$ cat src/rtl/task_dispatcher.sv
// -----------------------------------------------------------------------------
// task_dispatcher
//
// Consumer end of a sorted insertion queue. Whenever the output slot is free
// (or is being freed by a handshake this cycle) the head task (smallest key) is
// popped, held in a register and offered to the core with valid/ready.
// The block also generates the periodic aging pulse for the queue, ages the
// held task's key on that pulse, and flags tasks whose key has reached zero.
//
// Optional feature (compile-time macro DISPATCH_MISS_DROP_EN):
//   defined     - a popped task with key == 0 is counted in miss_cnt and
//                 discarded; it is never offered to the core.
//   not defined - expired tasks are offered normally with task_expired = 1;
//                 miss_cnt still counts them.
//
// Parameters
//   W         queue entry width including its valid bit; task word is W-1 bits
//   KEY_W     low KEY_W bits of a task hold the remaining-time key
//   TICK_DIV  cycles per aging pulse (>= 2)
//
// Ports
//   clk           in   rising-edge clock
//   rst           in   asynchronous, active-low reset
//   enable        in   1 = pops allowed; 0 = no new pops, held task still offered
//   q_data        in   queue head task (combinational from the queue)
//   q_empty       in   queue empty
//   q_rd          out  one-cycle pop pulse to the queue
//   q_subtract    out  one-cycle aging pulse to the queue
//   task_data     out  held task
//   task_valid    out  task_data valid
//   task_ready    in   core accepts the task when task_valid & task_ready
//   task_expired  out  held task key == 0 (only with task_valid)
//   miss_cnt      out  number of expired tasks popped, saturating
// -----------------------------------------------------------------------------
module task_dispatcher #(
  parameter int W        = 41,
  parameter int KEY_W    = 16,
  parameter int TICK_DIV = 1000
) (
  input  logic           clk,
  input  logic           rst,
  input  logic           enable,
  input  logic [W-2:0]   q_data,
  input  logic           q_empty,
  output logic           q_rd,
  output logic           q_subtract,
  output logic [W-2:0]   task_data,
  output logic           task_valid,
  input  logic           task_ready,
  output logic           task_expired,
  output logic [15:0]    miss_cnt
);

  localparam int TW    = W - 1;
  localparam int CNT_W = (TICK_DIV > 2) ? $clog2(TICK_DIV) : 1;
  localparam logic [CNT_W-1:0] TICK_LAST = CNT_W'(TICK_DIV - 1);

  typedef enum logic {
    S_IDLE,
    S_HOLD
  } state_t;

  state_t            r_state;
  state_t            w_state_next;
  logic [CNT_W-1:0]  r_tick_cnt;
  logic [TW-1:0]     r_task;
  logic [15:0]       r_miss_cnt;

  logic              w_sub;
  logic              w_pop;
  logic              w_drop;
  logic              w_capture;
  logic              w_head_zero;
  logic              w_held_zero;

  // ---------------------------------------------------------------------------
  // Aging tick: counter runs 0..TICK_DIV-1, pulse on the last count.
  // ---------------------------------------------------------------------------
  // NOTE: sequential state uses non-blocking assignments so every register
  // samples values from before the edge, regardless of block ordering.
  always_ff @(posedge clk or negedge rst) begin
    if (!rst) begin
      r_tick_cnt <= '0;
    end else if (r_tick_cnt == TICK_LAST) begin
      r_tick_cnt <= '0;
    end else begin
      r_tick_cnt <= r_tick_cnt + 1'b1;
    end
  end

  assign w_sub       = (r_tick_cnt == TICK_LAST);
  assign w_head_zero = (q_data[KEY_W-1:0] == '0);
  assign w_held_zero = (r_task[KEY_W-1:0] == '0);

  // ---------------------------------------------------------------------------
  // Pop decision and next state.
  // A pop is blocked during the aging cycle so the queue never sees rd and
  // subtract together; it simply happens one cycle later. The reset term keeps
  // q_rd low while reset is asserted even if the queue is non-empty.
  // ---------------------------------------------------------------------------
  // NOTE: every signal written here gets a default first, so no path through
  // the block can leave one unassigned and infer a latch.
  always_comb begin
    w_pop        = 1'b0;
    w_drop       = 1'b0;
    w_capture    = 1'b0;
    w_state_next = r_state;

    w_pop = rst & enable & ~q_empty & ~w_sub &
            ((r_state == S_IDLE) | task_ready);
`ifdef DISPATCH_MISS_DROP_EN
    w_drop = w_pop & w_head_zero;
`endif
    w_capture = w_pop & ~w_drop;

    case (r_state)
      S_IDLE: begin
        if (w_capture) w_state_next = S_HOLD;
      end
      S_HOLD: begin
        // Accepted with no replacement (none available, or it was dropped).
        if (task_ready && !w_capture) w_state_next = S_IDLE;
      end
      default: w_state_next = S_IDLE;
    endcase
  end

  always_ff @(posedge clk or negedge rst) begin
    if (!rst) begin
      r_state <= S_IDLE;
    end else begin
      r_state <= w_state_next;
    end
  end

  // ---------------------------------------------------------------------------
  // Held task register. Capture takes priority over aging; only the key field
  // ages, saturating at zero, and only while a task is actually held.
  // ---------------------------------------------------------------------------
  // NOTE: the task register is reset so task_data reads 0 out of reset rather
  // than stale contents; it is a single word, not a memory array.
  always_ff @(posedge clk or negedge rst) begin
    if (!rst) begin
      r_task <= '0;
    end else if (w_capture) begin
      r_task <= q_data;
    end else if (w_sub && (r_state == S_HOLD) && !w_held_zero) begin
      r_task[KEY_W-1:0] <= r_task[KEY_W-1:0] - 1'b1;
    end
  end

  // Miss counter: every pop of an already-expired task, dropped or not.
  always_ff @(posedge clk or negedge rst) begin
    if (!rst) begin
      r_miss_cnt <= '0;
    end else if (w_pop && w_head_zero && (r_miss_cnt != 16'hFFFF)) begin
      r_miss_cnt <= r_miss_cnt + 1'b1;
    end
  end

  assign q_rd         = w_pop;
  assign q_subtract   = w_sub;
  assign task_data    = r_task;
  assign task_valid   = (r_state == S_HOLD);
  assign task_expired = (r_state == S_HOLD) & w_held_zero;
  assign miss_cnt     = r_miss_cnt;

endmodule
$ cat config.mk
export PLATFORM = asap7
export DESIGN_NAME = task_dispatcher
export DESIGN_NICKNAME = d
export VERILOG_FILES = /design/src/rtl/task_dispatcher.sv
export SDC_FILE = /design/constraint.sdc
export NUM_CORES = 1
export LEC_CHECK = 0
export BUFFER_PORTS_ARGS = -buffer_cell BUFx2_ASAP7_75t_R
export CAP_MARGIN = 10
export CORE_AREA = 2 2 18 10.3
export CORNER = WC
export CTS_CLUSTER_DIAMETER = 8
export CTS_CLUSTER_SIZE = 40
export DETAILED_ROUTE_END_ITERATION = 8
export DIE_AREA = 0 0 20 12.3
export HOLD_SLACK_MARGIN = 3.0
export PLACE_DENSITY = 0.67
export RECOVER_POWER = 100
export SETUP_SLACK_MARGIN = 15.0
export SLEW_MARGIN = 10
export SYNTH_ARGS = -nofsm -noshare
export SYNTH_HDL_FRONTEND = slang
export SYNTH_SLANG_ARGS = --single-unit
export TNS_END_PERCENT = 10
$ cat constraint.sdc
# times in ps, capacitances in fF
create_clock -name clk -period 470 [get_ports clk]
set_input_delay 47 -clock clk [delete_from_list [all_inputs] [get_ports clk]]
set_output_delay 47 -clock clk [all_outputs]
set_load 0.5 [all_outputs]
==> impl_summary.txt, run 1 <==
----------------------------------------------------
[Outcome]
  Outcome ... complete, but fails checks
  Violated checks ... slew limit, setup timing

[Power]
  Overall Power ... 300 uW
  Maximum ir drop on the vdd rail ... 0.00177 V
  Total leakage power ... 811 nW
  Power Dens Cells ... 4160 nW/um^2

[Placed design]
  Port Buffers ... 104
  Dpl hpwl ... 1.02 mm
  Final estimated routing congestion in global placement ... 0.558

[Global route]
  Global route total overflow ... 0
  Via count of the first global-routing pass ... 3964
  Pin count of the biggest net entering global routing ... 69
  Overall fraction of global-route tracks in use ... 6.55%
  Global-route wire length before repair ... 2.08 mm

[Floorplanning]
  Count of standard-cell rows ... 30
  Horizontal extent of the die ... 20 microns
  Die ar. ... 246 sq um
  Starting utilization of the core area ... 38.8%
  I/O pin count ... 105
  Core area ... 129 sq um
  Die height ... 12.3 microns

[Detailed routing]
  Detailed Routing Iterations Pass 1 ... 2
  M3 Routed Length ... 598 microns
  Total wire length ... 1.38 mm
  Wirelength per Cell ... 2.01 microns
  Count of nets left with antenna violations after detail routing ... 0
  Violation count after the first detailed-route iteration ... 103
  Routed length on M4 ... 162 microns
  Total routed wire length on the M2 layer ... 549 microns
  Number of vias after detailed routing ... 4349
  Via-per-instance ratio ... 6.32
  Post-route DRC violation count ... 0

[STA]
  Setup repair after global routing missed its margin ... yes
  Final hold violation count ... 0
  Worst hold margin ... 8.32 ps
  F_max ... 1.95 GHz
  Period Utilization, post-route ... 109%
  Final Critical Period ... 514 ps
  Clock Skew ... 6.05 ps
  Worst slew slack as a fraction of its limit ... -47.6%
  Tightest Pin Transition ... 472 ps
  Worst Slack Setup Final ... -44.1 ps
  Setup violations, final ... 24
  Final Max Tran Viols ... 69

[Flow run]
  Max-cap violation count ... 0

[Yosys]
  Post-synthesis sequential element count ... 67
  Most used flip-flop cell after synthesis ... DFFASRHQNx1_ASAP7_75t_R
  Cells after Synth ... 345
  Post-synthesis instance area ... 50.1 sq um
  Top cells by area, synth ... DFFASRHQNx1_ASAP7_75t_R, AND3x1_ASAP7_75t_R, AO21x1_ASAP7_75t_R
  Share of synthesized flip-flops with an asynchronous set or reset ... 100%
  Commonest cells in the synthesized netlist ... DFFASRHQNx1_ASAP7_75t_R, INVx1_ASAP7_75t_R, AND3x1_ASAP7_75t_R
  Cell with the most instances after synthesis ... DFFASRHQNx1_ASAP7_75t_R
  Seq/Total Area, Yosys ... 50.7%
  Number of unique standard cell types used by synthesis ... 29
  Post-synthesis share of cell area spent on and, or, nand and nor gates ... 22.0%
  Post-synthesis adder-cell area fraction ... 0%
  Post-synthesis average cell area ... 0.145 sq um
  Area leader, netlist ... DFFASRHQNx1_ASAP7_75t_R
  Largest family of logic cells by synthesized area ... simple AND/OR/NAND/NOR gates
  Share of the synthesized area in compound gates (AO/OA/AOI/OAI) ... 10.4%
  Number of warnings reported in the yosys synthesis log ... 1
  Share of the synthesized netlist area taken by xor and xnor gates ... 8.74%
  Portion of synthesized cell area occupied by the leading cell type ... 50.7%

[CTS]
  TritonCTS Buffers ... 9
  Num Clock Sinks ... 67
  Number of H-tree levels ... 3
  Clock tree from TritonCTS ... built
  Cell chosen for the clock root ... BUFx4_ASAP7_75t_R
  Latest clock arrival within the worst-skew pair ... 91 ps
  Buffer depth of the longest clock path ... 2
  Clock-pin transition on the worst setup and hold timing paths ... 34 ps

[Final layout]
  Synth-to-Final Area Change ... 44.1%
  Fraction of final layout cells with drive strength greater than 1 ... 45.4%
  Number of antenna cells inserted ... 0
  Nets ... 668

[Critical path]
  Type of element launching the critical path ... register
  Signal arrival time at the worst endpoint ... 600 ps
  Critical path endpoint category ... register
  Maximum net fanout on the critical path ... 7
  CP startpoint ... r_tick_cnt[5]
  Critical path type ... register to register
  Launching point of the worst reg2reg path ... r_tick_cnt[5]
  Data required time of the critical path ... 556 ps

[Hold path]
  Start point of the worst hold path ... q_data[14]
  Min-delay worst type ... primary input to register

----------------------------------------------------
-- metrics by stage --
stage / cells / setup slack [ps] / TNS, ps / utilization [%] / area (sq um)
2_1_floorplan: 411 / -44.5 / -481 / - / 52.9
3_3_place_gp: 622 / -13.4 / -257 / 51.1 / 65.9
3_5_place_dp: 622 / -21.9 / -548 / 51.1 / 65.9
4_1_cts: 676 / -37.5 / -581 / 54.8 / 70.7
5_1_grt: 688 / -47.3 / -835 / 55.9 / 72.1
6_report: 688 / -44.1 / -638 / 55.9 / 72.1
-- cells by family (layout without fill, tap and decap cells) --
kind of cell              after synthesis  after routing
xor gates and xnor gates               27             27
other                                   1             67
DFF                                    67             67
buffers and inverters                  79            296
and+or+nand+nor                       117            117
AOI/OAI and AO/OA                      54             54
-- critical path: stages (launching register included) --
cell                     delay (ps)
DFFASRHQNx1_ASAP7_75t_R          98
OR3x1_ASAP7_75t_R                54
OR5x2_ASAP7_75t_R               108
BUFx3_ASAP7_75t_R                45
NOR3x2_ASAP7_75t_R               20
BUFx6f_ASAP7_75t_R               36
AND4x1_ASAP7_75t_R               53
XNOR2x2_ASAP7_75t_R              56
AO21x2_ASAP7_75t_R               36
-- metal layers --
| layer | GRT usage [%] | up-vias | share of wire, % |
|---|---|---|---|
| M1 | - | 1627 | - |
| M2 | 15.2 | 2343 | 40 |
| M3 | 11.8 | 310 | 43 |
| M4 | 3.08 | 69 | 12 |
| M5 | 2.08 | 0 | 5.1 |
| M6 | 0 | 0 | 0 |
| M7 | 0 | - | 0 |
-- area by class of cell --
| class | count | area (sq um) |
|---|---|---|
| flip-flops and latches | 67 | 25.4 |
| fillers | 708 | 56.9 |
| inverters | 62 | 2.76 |
| multi-input cells | 198 | 21.0 |
| tie cells | 67 | 2.93 |
| repair buffers | 218 | 16.7 |
| well taps | 60 | 1.75 |
| clock inverters | 4 | 0.292 |
| clock buffers | 12 | 1.27 |
-- layout by cell type, fill, tap and decap left out, drive strengths merged --
master / n
NOR2: 3
NAND3: 1
AOI21: 2
AND2: 12
OA211: 2
NOR3: 2
OR4: 11
BUF: 230
INV: 66
XNOR2: 23
OR3: 19
AND5: 4
OR2: 2
OR5: 3
TIEHI: 67
AOI211: 1
AND3: 46
AO21: 40
AND4: 9
OA21: 2
DFFASRHQN: 67
XOR2: 4
OAI21: 7
NAND2: 5
-- repair_timing --
action,4_1_cts,5_1_grt
hold buffers,35,5
endpoints found under the hold margin,35,5
pin swaps,14,6
gates cloned,1,2
setup endpoints to repair,55,55
setup buffers,2,5
resized for setup,11,14
-- where the power goes --
part,switching (mW),total (mW),internal (mW)
combinational,0.0397,0.0868,0.0465
clock,0.0473,0.0871,0.0398
sequential,0.00580,0.126,0.120
total,0.0928,0.300,0.206
-- state kept, by name, summed over array words and instances, names as in the netlist --
register    count
task_data      40
miss_cnt       16
r_tick_cnt     10
task_valid      1
-- worst paths after layout --
kind	cells past startpoint	slack [ps]	to
worst max-delay path	8	-44	task_data[13]
worst min-delay path	3	8	task_data[14]
worst max register to register	8	-44	task_data[13]
worst min register to register	1	97	miss_cnt[15]
max in group asynchronous	2	280	task_data[30]
min in group asynchronous	2	93	task_data[6]
No activity file was read; power rests on OpenSTA's default activity.
==> run 2: changes to the inputs <==
--- a/config.mk
+++ b/config.mk
@@ -6,8 +6,9 @@
 export NUM_CORES = 1
 export LEC_CHECK = 0
-export BUFFER_PORTS_ARGS = -buffer_cell BUFx2_ASAP7_75t_R
+export BUFFER_PORTS_ARGS = -buffer_cell BUFx4_ASAP7_75t_R
 export CAP_MARGIN = 10
 export CORE_AREA = 2 2 18 10.3
 export CORNER = WC
+export CTS_BUF_LIST = BUFx4_ASAP7_75t_R BUFx8_ASAP7_75t_R
 export CTS_CLUSTER_DIAMETER = 8
 export CTS_CLUSTER_SIZE = 40
==> constraint.sdc (replaced) <==
# times in ps, capacitances in fF
create_clock -name clk -period 470 [get_ports clk]
set_input_delay 47 -clock clk [delete_from_list [all_inputs] [get_ports clk]]
set_output_delay 47 -clock clk [all_outputs]
set_load 1 [all_outputs]
==> impl_summary.txt, run 2 (synthesis gave the netlist of run 1 again) <==
----------------------------------------------------
[Outcome]
  Outcome ... complete, but fails checks
  Violated checks ... slew limit, setup timing

[CTS]
  Num Clock Sinks ... 67 (unchanged)
  Number of H-tree levels ... 3 (unchanged)
  Clock-pin transition on the worst setup and hold timing paths ... 34 ps (about the same)
  TritonCTS Buffers ... 9 (unchanged)
  Clock tree from TritonCTS ... built
  Latest clock arrival within the worst-skew pair ... 92 ps (about the same)
  Cell chosen for the clock root ... BUFx4_ASAP7_75t_R
  Buffer depth of the longest clock path ... 2 (unchanged)

[STA]
  Tightest Pin Transition ... 476 ps (+3.91 ps)
  Setup violations, final ... 23 (-4.2%)
  Final Max Tran Viols ... 69 (unchanged)
  Worst slew slack as a fraction of its limit ... -48.8% (-1.2 points)
  Setup repair after global routing missed its margin ... yes
  Final Critical Period ... 506 ps (-7.66 ps)
  Period Utilization, post-route ... 108% (-1.6 points)
  Clock Skew ... 5.98 ps (-0.0648 ps)
  Worst hold margin ... 10.2 ps (+1.90 ps)
  Final hold violation count ... 0 (unchanged)
  F_max ... 1.97 GHz (+1.5%)
  Worst Slack Setup Final ... -36.4 ps (+7.66 ps)

[Floorplanning]
  Horizontal extent of the die ... 20 microns (unchanged)
  Die height ... 12.3 microns (unchanged)
  Count of standard-cell rows ... 30 (unchanged)
  Starting utilization of the core area ... 38.8% (unchanged)
  I/O pin count ... 105 (unchanged)
  Die ar. ... 246 sq um (unchanged)
  Core area ... 129 sq um (unchanged)

[Critical path]
  Data required time of the critical path ... 555 ps (about the same)
  Signal arrival time at the worst endpoint ... 592 ps (-8 ps)
  Critical path type ... register to register
  Maximum cell stage delay along the critical path ... 101 ps (-6 ps)
  Slowest-stage cell, CP ... OR5x1_ASAP7_75t_R
  CP startpoint ... r_tick_cnt[5]
  Worst-path cell chain ... OR3x1, OR5x1, BUFx3, NOR3x1, BUFx6f, AND4x1, XNOR2x2, AO21x2
  Critical path endpoint category ... register
  Flop2flop setup slack ... -36 ps (+8 ps)
  Type of element launching the critical path ... register
  Launching point of the worst reg2reg path ... r_tick_cnt[5]
  Maximum net fanout on the critical path ... 7 (unchanged)

[Detailed routing]
  Violation count after the first detailed-route iteration ... 84 (-18%)
  Post-route DRC violation count ... 0 (unchanged)
  Detailed Routing Iterations Pass 1 ... 3 (+1)
  Number of vias after detailed routing ... 4160 (-4.3%)
  Wirelength per Cell ... 2.03 microns (+1.2%)
  Count of nets left with antenna violations after detail routing ... 0 (unchanged)
  Via-per-instance ratio ... 6.42 (+1.6%)
  Total wire length ... 1.32 mm (-4.7%)

[Hold path]
  Start point of the worst hold path ... q_data[28]
  Min-delay worst type ... primary input to register

[Global route]
  Pin count of the biggest net entering global routing ... 69 (unchanged)
  Overall fraction of global-route tracks in use ... 6.52% (-0.036 points)
  Global route total overflow ... 0 (unchanged)
  Via count of the first global-routing pass ... 3775 (-4.8%)
  Global-route wire length before repair ... 2.03 mm (-2.3%)

[Placed design]
  Dpl hpwl ... 1.02 mm (-0.71%)
  Port Buffers ... 104 (unchanged)
  Final estimated routing congestion in global placement ... 0.579 (+3.8%)

[Power]
  Power Dens Cells ... 4290 nW/um^2 (+3.2%)
  Total leakage power ... 870 nW (+7.4%)
  Maximum ir drop on the vdd rail ... 0.00169 V (-4.5%)

[Final layout]
  Number of antenna cells inserted ... 0 (unchanged)
  Highest-count cells in the layout ignoring fill and taps ... BUFx4_ASAP7_75t_R, DFFASRHQNx1_ASAP7_75t_R, TIEHIx1_ASAP7_75t_R
  Largest register FFs ... 40 (unchanged)
  Most common cell after layout, fill and taps aside ... BUFx4_ASAP7_75t_R
  Nets ... 628 (-6.0%)
  Synth-to-Final Area Change ... 44.2%
  Fraction of final layout cells with drive strength greater than 1 ... 41.7% (-3.7 points)
  Fraction of the core area covered by cells at the end of the flow ... 56.0% (+0.057 points)

[Flow run]
  Max-cap violation count ... 0 (unchanged)

----------------------------------------------------
run 2: worst paths after layout:
path	depth (start not counted)	to
setup / recovery	8	task_data[13]
hold / removal	3	task_data[28]
setup reg to reg	8	task_data[13]
hold reg to reg	2	task_data[38]
max in group asynchronous	2	task_data[34]
min in group asynchronous	2	miss_cnt[12]
run 2: cell type report:
| cell class | instances | area (sq um) |
|---|---|---|
| Clock inverter | 6 | 0.481 |
| Fill cell | 670 | 56.8 |
| Inverter | 62 | 2.80 |
| Clock buffer | 10 | 1.09 |
| Multi-Input combinational cell | 198 | 20.9 |
| Tap cell | 60 | 1.75 |
| Tie cell | 67 | 2.93 |
| Timing Repair Buffer | 178 | 16.8 |
| Sequential cell | 67 | 25.4 |
run 2: repair_timing:
item | in CTS | in global routing
pin swaps | 21 | 14
endpoints found under the hold margin | 4 | 0
setup buffers | 6 | 3
cloned | 2 | 0
hold buffers | 4 | 0
gates resized for setup | 30 | 7
setup endpoints to repair | 54 | 58
run 2: metrics by stage:
stage | std cells | setup WS [ps] | TNS, ps | cell area [sq um] | total power [mW]
2_1_floorplan | 411 | -44.5 | -483 | 52.9 | 0.175
3_3_place_gp | 617 | -30.7 | -668 | 68.5 | 0.224
3_5_place_dp | 617 | -39.5 | -907 | 68.5 | 0.224
4_1_cts | 645 | -41.4 | -646 | 71.9 | 0.313
5_1_grt | 648 | -49.1 | -872 | 72.2 | 0.322
6_report | 648 | -36.4 | -520 | 72.2 | 0.310
run 2: layer usage:
layer	wire length (microns)	global-route usage, %	up-vias
M7	0	0	-
M4	176	3.81	74
M5	79	2.54	0
M1	-	-	1549
M2	513	15.0	2209
M6	0	0	0
M3	544	10.9	328
run 2: critical path: cells and delay by family (launching register included):
kind	cells	cell delay, ps
XOR/XNOR	1	54
AND/OR/NAND/NOR	4	229
AO/OA/AOI/OAI	1	35
buffers and inverters	2	84
flip-flops	1	97
run 2: power by group:
part	internal (mW)	switching, mW
combinational	0.0555	0.0412
sequential	0.120	0.00582
clock	0.0372	0.0494
total	0.213	0.0964
==> run 3: changes to the inputs <==
==> constraint.sdc (replaced) <==
# times in ps, capacitances in fF
create_clock -name clk -period 470 [get_ports clk]
set_input_delay 47 -clock clk [delete_from_list [all_inputs] [get_ports clk]]
set_output_delay 47 -clock clk [all_outputs]
set_load 5 [all_outputs]
==> impl_summary.txt, run 3 (synthesis gave the netlist of run 1 again) <==
----------------------------------------------------
[Final layout]
  Nets ... 630 (+0.32%)
  Area occupied by multi-input gates ... 20.9 sq um (unchanged)
  Largest register FFs ... 40 (unchanged)
  Number of antenna cells inserted ... 0 (unchanged)
  Fraction of final layout cells with drive strength greater than 1 ... 41.9% (+0.20 points)
  Final cell count without fillers ... 650 (+0.31%)
  Sequential Area ... 25.4 sq um (unchanged)
  Highest-count cells in the layout ignoring fill and taps ... BUFx4_ASAP7_75t_R, DFFASRHQNx1_ASAP7_75t_R, TIEHIx1_ASAP7_75t_R
  Most common cell after layout, fill and taps aside ... BUFx4_ASAP7_75t_R
  Synth-to-Final Area Change ... 45.1%
  Count of filler cells inserted in the layout ... 667 (-0.45%)

[Power]
  Total leakage power ... 888 nW (+2.0%)
  Clock Power Share ... 25.8% (-2.1 points)
  Internal portion of total power ... 214 uW (+0.37%)
  Overall Power ... 335 uW (+8.0%)
  Sequential fraction of design power ... 37.7% (-3.0 points)
  Switching power share of the total ... 36.0% (+4.9 points)
  Proportion of power drawn by combinational gates ... 36.5% (+5.1 points)
  Maximum ir drop on the vdd rail ... 0.00209 V (+23%)
  Sw Pwr ... 120 uW (+25%)
  Power Dens Cells ... 4610 nW/um^2 (+7.4%)

[CTS]
  Clock-pin transition on the worst setup and hold timing paths ... 34 ps (about the same)
  TritonCTS Buffers ... 9 (unchanged)
  Num Clock Sinks ... 67 (unchanged)
  Buffer depth of the longest clock path ... 2 (unchanged)
  Latest clock arrival within the worst-skew pair ... 92 ps (about the same)
  Number of H-tree levels ... 3 (unchanged)
  Clock tree from TritonCTS ... built
  Cell chosen for the clock root ... BUFx4_ASAP7_75t_R

[Critical path]
  Flop2flop setup slack ... -34 ps (+3 ps)
  Critical path type ... register to register
  Critical path endpoint category ... register
  CP startpoint ... r_tick_cnt[6]
  Launching point of the worst reg2reg path ... r_tick_cnt[6]
  Cell depth of the worst flop-to-flop path ... 9 (+1)
  Data required time of the critical path ... 556 ps (about the same)
  Reg-to-reg endpoint ... task_data[1]
  Signal arrival time at the worst endpoint ... 590 ps (-2 ps)
  Maximum net fanout on the critical path ... 7 (unchanged)
  Setup crit end ... task_data[1]
  Type of element launching the critical path ... register

[Detailed routing]
  Count of nets left with antenna violations after detail routing ... 0 (unchanged)
  Number of vias after detailed routing ... 4191 (+0.75%)
  Routed length on M4 ... 179 microns (+1.7%)
  Detailed Routing Iterations Pass 1 ... 2 (-1)
  Total wire length ... 1.33 mm (+0.76%)
  Post-route DRC violation count ... 0 (unchanged)
  Total routed wire length on the M2 layer ... 513 microns (unchanged)
  Wirelength per Cell ... 2.04 microns (+0.45%)
  Violation count after the first detailed-route iteration ... 94 (+12%)
  M3 Routed Length ... 552 microns (+1.5%)
  Via-per-instance ratio ... 6.45 (+0.44%)

[STA]
  Setup violations, final ... 21 (-8.7%)
  Summed negative setup slack over all endpoints ... -466 ps (+54.2 ps)
  Final Max Tran Viols ... 69 (unchanged)
  F_max ... 1.98 GHz (+0.51%)
  Period Utilization, post-route ... 107% (-0.55 points)
  Worst hold margin ... 10.2 ps (-0.00930 ps)
  Final Critical Period ... 504 ps (-2.58 ps)
  Worst Slack Setup Final ... -33.8 ps (+2.58 ps)
  Clock Skew ... 5.84 ps (-0.141 ps)
  Worst slew slack as a fraction of its limit ... -51.6% (-2.9 points)
  Tightest Pin Transition ... 485 ps (+9.14 ps)
  Setup repair after global routing missed its margin ... yes
  Final hold violation count ... 0 (unchanged)

[Outcome]
  Violated checks ... slew limit, setup timing
  Outcome ... complete, but fails checks

[Placed design]
  Final estimated routing congestion in global placement ... 0.579 (unchanged)
  Port Buffers ... 104 (unchanged)
  Post-Place Setup Slack ... -39.5 ps (unchanged)
  Dpl hpwl ... 1.02 mm (unchanged)
  Cell count after placement ... 617 (unchanged)

[Floorplanning]
  Die ar. ... 246 sq um (unchanged)
  Starting utilization of the core area ... 38.8% (unchanged)
  Die height ... 12.3 microns (unchanged)
  Horizontal extent of the die ... 20 microns (unchanged)
  Count of standard-cell rows ... 30 (unchanged)
  Core area ... 129 sq um (unchanged)
  I/O pin count ... 105 (unchanged)

[Global route]
  Global route total overflow ... 0 (unchanged)
  Pin count of the biggest net entering global routing ... 69 (unchanged)
  Via count of the first global-routing pass ... 3795 (+0.53%)
  Overall fraction of global-route tracks in use ... 6.55% (+0.028 points)
  Global-route wire length before repair ... 2.04 mm (+0.49%)

[Flow run]
  Max-cap violation count ... 0 (unchanged)

[Hold path]
  Min-delay worst type ... primary input to register

----------------------------------------------------
==> run 3: metrics by stage <==
step           cell area (sq um)  util, %
6_report                    72.6     56.3
5_1_grt                     72.6     56.3
4_1_cts                     72.2     56.0
3_5_place_dp                68.5     53.1
3_3_place_gp                68.5     53.1
2_1_floorplan               52.9        -
==> run 3: power by group through the flow <==
stage / sequential (mW) / combinational [mW] / clock [mW]
after floorplan: 0.132 / 0.0674 / 0
after global placement: 0.129 / 0.120 / 0
after detailed placement: 0.129 / 0.120 / 0
after CTS: 0.126 / 0.123 / 0.0884
after global routing: 0.127 / 0.127 / 0.0926
final: 0.126 / 0.122 / 0.0866
==> run 3: layout make-up <==
type,instances,area share (%)
Multi-Input combinational cell,198,28.8
Timing Repair Buffer,180,23.7
Clock buffer,10,1.51
Inverter,62,3.89
Tie cell,67,4.04
Sequential cell,67,35.0
Tap cell,60,2.41
Clock inverter,6,0.663
==> run 3: worst max-delay path, stage by stage, from the launching register on <==
cell and delay (ps):
DFFASRHQNx1_ASAP7_75t_R 98, OR3x1_ASAP7_75t_R 53, OR5x1_ASAP7_75t_R 97, BUFx3_ASAP7_75t_R 43
NOR3x1_ASAP7_75t_R 24, BUFx6f_ASAP7_75t_R 38, BUFx2_ASAP7_75t_R 32, AND2x2_ASAP7_75t_R 30
XNOR2x2_ASAP7_75t_R 51, AO21x1_ASAP7_75t_R 30
==> run 3: routing by layer <==
metal	up-vias	part of all wire, %	GRT usage (%)
M1	1553	-	-
M2	2237	39	15.2
M3	325	42	10.9
M4	76	14	3.73
M5	0	6.0	2.54
M6	0	0	0
M7	-	0	0
==> run 3: how the worst min path moves through the flow <==
stage | to | slack, ps | start | depth (start not counted)
after global routing | task_data[22] | 3 | q_data[22] | 3
after detailed placement | task_data[15] | 98 | q_data[15] | 2
after floorplan | miss_cnt[0] | 19 | rst | 0
after CTS | task_data[22] | 8 | q_data[22] | 3
final | task_data[28] | 10 | q_data[28] | 3
after global placement | task_valid | 99 | task_ready | 3
==> run 3: what timing repair did <==
| action | in CTS | in global routing |
|---|---|---|
| resized for setup | 32 | 4 |
| endpoints found under the hold margin | 4 | 0 |
| setup endpoints to repair | 54 | 59 |
| pin swaps | 21 | 10 |
| cloned | 2 | 0 |
| hold buffers | 4 | 0 |
| setup buffers | 8 | 3 |
